<file path="config.mk">
export PLATFORM = ihp-sg13g2
export DESIGN_NAME = vga_mem_arbiter
export DESIGN_NICKNAME = d
export VERILOG_FILES = /design/src/rtl/vga_mem_arbiter_pkg.sv /design/src/rtl/vga_pixel_shifter.sv /design/src/rtl/vga_mem_arbiter.sv
export SDC_FILE = /design/constraint.sdc
export NUM_CORES = 1
export LEC_CHECK = 0
export BUFFER_PORTS_ARGS = -buffer_cell sg13g2_buf_2
export CAP_MARGIN = 20
export CORE_AREA = 22 22 182 185
export CTS_BUF_LIST = sg13g2_buf_8
export DETAILED_ROUTE_END_ITERATION = 6
export DIE_AREA = 0 0 204 207
export GPL_TIMING_DRIVEN = 1
export PLACE_DENSITY = 0.42
export SETUP_SLACK_MARGIN = 0.02
export SYNTH_ARGS = -nofsm -noshare
export SYNTH_HDL_FRONTEND = slang
export SYNTH_HIERARCHICAL = 1
export SYNTH_SLANG_ARGS = --single-unit
</file>
<file path="constraint.sdc">
create_clock -name PIXEL_CLK -period 4.1 [get_ports PIXEL_CLK]
set_clock_uncertainty 0.1 [all_clocks]
set_input_delay 0.41 -clock PIXEL_CLK [delete_from_list [all_inputs] [get_ports PIXEL_CLK]]
set_output_delay 0.41 -clock PIXEL_CLK [all_outputs]
set_load 0.01 [all_outputs]
</file>
<file path="src/rtl/vga_mem_arbiter_pkg.sv">
// rtl/vga_mem_arbiter_pkg.sv - raster defaults, word packing constant and arbiter state type
package vga_mem_arbiter_pkg;

  localparam int DEF_H_RES   = 640;
  localparam int DEF_V_RES   = 480;
  localparam int DEF_H_TOTAL = 800;
  localparam int DEF_V_TOTAL = 525;

  localparam int PIX_PER_WORD = 8;

  typedef enum logic [1:0] {
    ST_IDLE,
    ST_DISP,
    ST_WR
  } arb_state_t;

endpackage

</file>
<file path="src/rtl/vga_pixel_shifter.sv">
// rtl/vga_pixel_shifter.sv - scanout holding register, 8-bit shifter and active-area gating
module vga_pixel_shifter
  import vga_mem_arbiter_pkg::*;
(
  input  logic                    clk,
  input  logic                    rst_n,
  input  logic                    disp,
  input  logic [PIX_PER_WORD-1:0] rdata,
  input  logic                    load,
  input  logic                    active,
  output logic                    pixel
);

  logic                    disp_q;
  logic [PIX_PER_WORD-1:0] hold;
  logic [PIX_PER_WORD-1:0] shift;
  logic [PIX_PER_WORD-1:0] shift_next;

  // pixel registers the post-load/post-shift MSB so column x shows at locX = x+1
  always_comb begin
    shift_next = load ? hold : {shift[PIX_PER_WORD-2:0], 1'b0};
  end

  always_ff @(posedge clk or negedge rst_n) begin
    if (!rst_n) begin
      disp_q <= 1'b0;
      hold   <= '0;
      shift  <= '0;
      pixel  <= 1'b0;
    end else begin
      disp_q <= disp;
      if (disp_q) hold <= rdata;
      shift <= shift_next;
      pixel <= active & shift_next[PIX_PER_WORD-1];
    end
  end

endmodule

</file>
<file path="src/rtl/vga_mem_arbiter.sv">
// rtl/vga_mem_arbiter.sv - pixel memory arbiter: scanout fetches first, writer gets free cycles
// Define VGA_ARB_VBLANK_WRITE_EN to permit writes only during vertical blanking.
module vga_mem_arbiter
  import vga_mem_arbiter_pkg::*;
#(
  parameter int H_RES   = DEF_H_RES,
  parameter int V_RES   = DEF_V_RES,
  parameter int H_TOTAL = DEF_H_TOTAL,
  parameter int V_TOTAL = DEF_V_TOTAL,
  parameter int ADDR_W  = 16
) (
  input  logic              PIXEL_CLK,
  input  logic              RESET_N,
  input  logic [12:0]       locX,
  input  logic [12:0]       locY,
  input  logic              wr_req,
  input  logic [ADDR_W-1:0] wr_addr,
  input  logic [7:0]        wr_data,
  output logic              wr_ack,
  output logic [ADDR_W-1:0] mem_addr,
  output logic              mem_we,
  output logic [7:0]        mem_wdata,
  input  logic [7:0]        mem_rdata,
  output logic              pixel
);

  localparam int                WPL       = H_RES / PIX_PER_WORD;
  localparam logic [12:0]       H_RES_C   = 13'(H_RES);
  localparam logic [12:0]       V_RES_C   = 13'(V_RES);
  localparam logic [12:0]       X_MID_END = 13'(H_RES - PIX_PER_WORD);
  localparam logic [12:0]       X_W0      = 13'(H_TOTAL - PIX_PER_WORD);
  localparam logic [12:0]       X_LAST    = 13'(H_TOTAL - 1);
  localparam logic [12:0]       Y_LAST    = 13'(V_TOTAL - 1);
  localparam logic [ADDR_W-1:0] WPL_A     = ADDR_W'(WPL);

  arb_state_t        state;
  logic [ADDR_W-1:0] line_base;
  logic [ADDR_W-1:0] next_base;
  logic [ADDR_W-1:0] fetch_addr;
  logic              last_line;
  logic              fetch_mid;
  logic              fetch_w0;
  logic              fetch;
  logic              wr_ok;

`ifdef VGA_ARB_VBLANK_WRITE_EN
  assign wr_ok = (locY >= V_RES_C);
`else
  assign wr_ok = 1'b1;
`endif

  always_comb begin
    last_line  = (locY == Y_LAST);
    next_base  = last_line ? '0 : line_base + WPL_A;
    fetch_mid  = (locY < V_RES_C) && (locX[2:0] == 3'd0) && (locX < X_MID_END);
    fetch_w0   = (locX == X_W0) && (last_line || ((locY + 13'd1) < V_RES_C));
    fetch      = fetch_mid || fetch_w0;
    fetch_addr = fetch_w0 ? next_base : line_base + ADDR_W'(locX[12:3]) + ADDR_W'(1);
  end

  always_ff @(posedge PIXEL_CLK or negedge RESET_N) begin
    if (!RESET_N) line_base <= '0;
    else if (locX == X_LAST) line_base <= next_base;
  end

  // A fetch point landing on the WR cycle still wins; WR never chains into another write
  always_ff @(posedge PIXEL_CLK or negedge RESET_N) begin
    if (!RESET_N) begin
      state     <= ST_IDLE;
      mem_addr  <= '0;
      mem_we    <= 1'b0;
      mem_wdata <= '0;
      wr_ack    <= 1'b0;
    end else begin
      mem_we <= 1'b0;
      wr_ack <= 1'b0;
      if (fetch) begin
        state    <= ST_DISP;
        mem_addr <= fetch_addr;
      end else if (wr_req && wr_ok && (state != ST_WR)) begin
        state     <= ST_WR;
        mem_addr  <= wr_addr;
        mem_wdata <= wr_data;
        mem_we    <= 1'b1;
        wr_ack    <= 1'b1;
      end else begin
        state <= ST_IDLE;
      end
    end
  end

  vga_pixel_shifter u_shifter (
    .clk    (PIXEL_CLK),
    .rst_n  (RESET_N),
    .disp   (state == ST_DISP),
    .rdata  (mem_rdata),
    .load   (locX[2:0] == 3'd0),
    .active ((locX < H_RES_C) && (locY < V_RES_C)),
    .pixel  (pixel)
  );

endmodule
</file>
# Yosys cells after proc, flatten, opt, wreduce, memory -nomap -nowiden
# Index checks and enable logic that the tools add are counted.
[word_totals] regBits=60 wordCells=43 output_inout_bits=27
[classes] order_cmp=4 reduce_logical=10 n_bitwise=2 n_eq_ne=5 mux=9 add_sub_neg=4
[ops] operator="$mux W16" n=4
[ops] operator="$eq A13 B10 Y1 const B" n=3
[ops] operator="$lt A13 B10 Y1 const B" n=2
[ops] operator="$lt A13 B9 Y1 const B" n=2
[ops] operator="$add A16 B1 Y16 const B" n=1
[ops] operator="$add A16 B10 Y16" n=1
[ops] operator="$add A16 B7 Y16 const B" n=1
[ops] operator="$add A13 B1 Y13 const B" n=1
[ops] operator="$mux W8" n=1
[ops] operator="$logic_and A1 B1 Y1" n=5
[ops] operator="$mux W2" n=2
[ops] operator="$logic_not A3 Y1" n=1
[ops] operator="$eq A2 B1 Y1 const B" n=1
[ops] operator="$logic_or A1 B1 Y1" n=2
[ops] operator="$mux W1" n=2
[ops] operator="$ne A2 B2 Y1 const B" n=1
[ops] operator="$reduce_and A2 Y1" n=1
[ops] operator="$reduce_bool A2 Y1" n=1
[ops] operator="$and A1 B1 Y1" n=1
[ops] operator="$not A1 Y1" n=1

# Logic depth before layout (Yosys ltp)
[logic_depth] ltp_word=7 ltp_mapped=10

# Modules after synthesis
# The synthesis kept the hierarchy.
[modules_own_cells] mod="vga_mem_arbiter" cells_each=338 area_each_um2=5078.0 instances=1
[modules_own_cells] mod="vga_pixel_shifter" cells_each=36 area_each_um2=1193.9 instances=1

# Worst setup path before layout
# OpenSTA, ideal clock, no wires.
[synth_path] path_type="in2reg" start="in locX[12]" end="reg mem_wdata[0]" setup_slack_ns=2.394 setup_time_ns=0.122 cell_stages=9 path_buffers=1 arrival_ns=1.484 required_ns=3.878 cell_sequence="nor3_1 > and4_1 > nand4_1 > and3_1 > nor2_2 > inv_1 > nor2_1 > buf_4 > mux2_1"
[synth_between] elab_chain_len=5
[synth_lines] item="from (decl)" line="vga_mem_arbiter.sv:14" rtl="input logic [12:0] locX,"
[synth_lines] item="$lt A13 B10 Y1 or $eq A13 B10 Y1 (tied branches)" line="vga_mem_arbiter.sv:55, vga_mem_arbiter.sv:56"
[synth_lines] item="$logic_and A1 B1 Y1, on equally long branches" line="vga_mem_arbiter.sv:55, vga_mem_arbiter.sv:56"
[synth_lines] item="$logic_or A1 B1 Y1 *" line="vga_mem_arbiter.sv:57" rtl="fetch = fetch_mid || fetch_w0;"
[synth_lines] item="named net fetch" line="vga_mem_arbiter.sv:43" rtl="logic fetch;"
[synth_lines] item="$not A1 Y1 (no source line) *"
[synth_lines] item="$reduce_and A2 Y1 (no source line) *"
[synth_lines] item="to (signal assigned)" line="vga_mem_arbiter.sv:83" rtl="mem_wdata <= wr_data;"
[synth_lines] item="to (decl)" line="vga_mem_arbiter.sv:22" rtl="output logic [7:0] mem_wdata,"
# The timed path passes the listed nets; every way through them passes the cells marked *.
# A chain may end at the register's enable or synchronous reset.

# Worst setup path in the final report
[layout_path] start="in locX[12]" end="reg mem_addr[5]"
[layout_between] elab_chain_len=4
[layout_lines] item="$lt A13 B10 Y1 or $eq A13 B10 Y1 (tied branches)" line="vga_mem_arbiter.sv:55, vga_mem_arbiter.sv:56"
[layout_lines] item="$logic_and A1 B1 Y1, on equally long branches" line="vga_mem_arbiter.sv:55, vga_mem_arbiter.sv:56"
[layout_lines] item="$logic_or A1 B1 Y1 or $mux W16 (tied branches)" line="vga_mem_arbiter.sv:57, vga_mem_arbiter.sv:58"
[layout_lines] item="$mux W16 or $reduce_bool A2 Y1 (tied branches)"
[layout_lines] item="to (signal assigned)" line="vga_mem_arbiter.sv:79" rtl="mem_addr <= fetch_addr;"
[layout_lines] item="to (signal assigned)" line="vga_mem_arbiter.sv:82" rtl="mem_addr <= wr_addr;"
[layout_lines] item="to (decl)" line="vga_mem_arbiter.sv:20" rtl="output logic [ADDR_W-1:0] mem_addr,"
# Several ways; a longest one is shown, not always the timed one.

==> out/qor.yml <==
root_buffer: "buf_8"
switching_share_pct: 17.6
antenna_cells: 0
grt_setup_unrepaired: "no"
clock.fmax_mhz: 449
port_buffers: 87
dr_total_vias: 3037
intPower_w: 0.00118
violations: "max-fanout violations"
p_sw_w: 0.000252
die-area_um2: 42200
cts.clk_slew.worst_paths_ns: 0.03
syn_area_per_cell_um2: 16.8
tritoncts: "built"
fp.coreArea_um2: 25400
taps: 0
setup_tns_ns: 0
maxCapViolations: 0
drt_first_iter_violations: 131
hp-class: "reg2reg"
wire_per_inst_um: 31.5
antenna_found_initial: 0
path_class: "in2reg"
die_h_um: 207
synth_area_um2: 6270
pwr-share-clk_pct: 33.5
worst_pin_slew_ns: 0.504
start_util_pct: 24.7
start_kind: "input port"
setup_viol: 0
die_w_um: 204
grt_pass1_wl_um: 23200
synth_fp_nets: 435
htree_levels: 4
wl_metal4_um: 135
slew_violations: 0
syn-instance-count: 374
final_hold_viol_count: 0
wl_um: 15500
area_delta_synth_final_pct: 19.3
wl_metal3_um: 6510
routabilityCongestion: 0.515
power_frac_comb_pct: 8.9
ys.flop_type: "dfrbpq_1"
track_usage_pct: 4.99
fin_nets: 550
ir_drop_uv: 4850
cp.arrival_ns: 2.23
yosysWarnings: 4
grt_max_degree: 17
fp-row-count: 42
p_leak_nw: 1150
hpwl_um: 12600
synth-seq-area-share_pct: 46.1
seq_power_share_pct: 57.6
post_cts.repair.setup_buffers: 0
drt-pass1-iter-count: 4
drive_above_1_share_pct: 23.0
via_per_inst: 6.17
ioPinCount: 88
worstSetupEndpointType: "flop"
grt.overflow.total: 0
post-route-period-util_pct: 54.3
fin_crit_ns: 2.22
metal2_length_um: 8860
slew_headroom_pct: 79.9
cts_resized: 0
drv_fanout: 1
cts_made_buffers: 17
grt_pass1_vias: 3232
powerDensity_nw_per_um2: 192
status: "finished with violations"
clock_path_buffers: 2
synth-seq-cells: 59
cp_max_fo: 8
placedCellCount: 470
clock_latency_ns: 0.22
synth_cell_types: 33
drc: 0
antenna_left: 0
dr.max_layer_used: "Metal4"
clkSinkCount: 59
final_cells: 492
critPathRequiredTime_ns: 4.10
hold_buffers: 0
power by group through the flow:
stage	registers [W]	clock network, W	logic, W
after global placement	0.000833	0	0.000131
after CTS	0.000828	0.000494	0.000130
after detailed placement	0.000834	0	0.000130
final	0.000827	0.000482	0.000127
after global routing	0.000830	0.000518	0.000141
after floorplan	0.000837	0	0.0000509
synthesized netlist by cell type, drive strengths merged, types with 12 or more instances:
cell type / number / area share (%)
nor3: 14 / 2.0
nor2: 20 / 2.4
buf: 20 / 3.4
nand2: 30 / 3.5
mux2: 36 / 11
and2: 14 / 2.0
a22oi: 14 / 2.4
dfrbpq: 59 / 46
o21ai: 31 / 4.5
a21o: 12 / 2.4
inv: 23 / 2.0
a21oi: 15 / 2.3
cells by family (layout without fill, tap and decap cells):
group	after synthesis	count (layout)	share of synthesized area, %
AOI/OAI and AO/OA	81	81	13.7
xor gates and xnor gates	22	22	5.09
buffers and inverters	43	161	5.44
DFF	59	59	46.1
muxes	36	36	10.6
and+or+nand+nor	133	133	19.1
critical path, cell delays in order:
cell and delay, ns:
buf_2 0.08, nor3_1 0.21, and4_1 0.23, nand4_1 0.12, and3_1 0.15, buf_1 0.17
nor3_1 0.42, buf_1 0.25, mux2_1 0.19
metrics by stage:
| step | area, um2 | utilization (%) | hold slack (ns) | total power (W) | worst slack (ns) |
|---|---|---|---|---|---|
| finish | 7480 | 29.5 | 0.175 | 0.00144 | 1.88 |
| global route | 7480 | 29.5 | 0.189 | 0.00149 | 1.67 |
| CTS | 7480 | 29.5 | 0.183 | 0.00145 | 1.87 |
| detailed placement | 7060 | 27.8 | 0.167 | 0.000964 | 1.63 |
| global placement | 7060 | 27.8 | 0.164 | 0.000964 | 1.66 |
| floorplan | 6270 | - | 0.158 | 0.000888 | 2.39 |
routing by layer:
layer / vias to the layer above / track usage (%)
Metal2: 1399 / 13.1
Metal4: 0 / 0
Metal1: 1605 / -
Metal3: 33 / 7.55
Metal5: - / 0
flip-flops by register name, summed over array words and instances, names as in the netlist:
register,cells
u_shifter/hold,8
mem_addr,16
u_shifter/shift,7
u_shifter/disp_q,1
state,1
mem_wdata,8
u_shifter/pixel,1
mem_we,1
line_base,16
cells in the final DEF, fill, tap and decap left out, types with 7 or more instances in the layout:
| cell type | instances |
|---|---|
| a21o_1 | 12 |
| a21oi_1 | 14 |
| a221oi_1 | 9 |
| a22oi_1 | 14 |
| and2_1 | 14 |
| buf_1 | 29 |
| buf_2 | 87 |
| buf_8 | 17 |
| dfrbpq_1 | 59 |
| inv_1 | 28 |
| mux2_1 | 30 |
| nand2_1 | 30 |
| nand3_1 | 11 |
| nand4_1 | 8 |
| nor2_1 | 19 |
| nor3_1 | 14 |
| o21ai_1 | 31 |
| or2_1 | 7 |
| xnor2_1 | 11 |
| xor2_1 | 11 |
layout make-up:
| cell class | instances | area, um2 |
|---|---|---|
| repair buffers | 116 | 1000 |
| clock inverters | 5 | 27.2 |
| fillers | 1728 | 17900 |
| multi-input cells | 272 | 3040 |
| inverters | 23 | 125 |
| clock buffers | 17 | 401 |
| flip-flops and latches | 59 | 2890 |
path summary, 6_finish.rpt:
kind | start | to | slack (ns) | cells after the start
setup / recovery | locX[12] | mem_addr[5] | 1.88 | 9
hold / removal | u_shifter/hold[0] | u_shifter/shift[0] | 0.18 | 1
setup reg to reg | mem_we | mem_addr[5] | 2.16 | 6
hold reg to reg | u_shifter/hold[0] | u_shifter/shift[0] | 0.18 | 1
max in group asynchronous | RESET_N | line_base[11] | 2.80 | 4
min in group asynchronous | RESET_N | u_shifter/hold[0] | 0.31 | 1
Power figures use the tool's default switching activity.
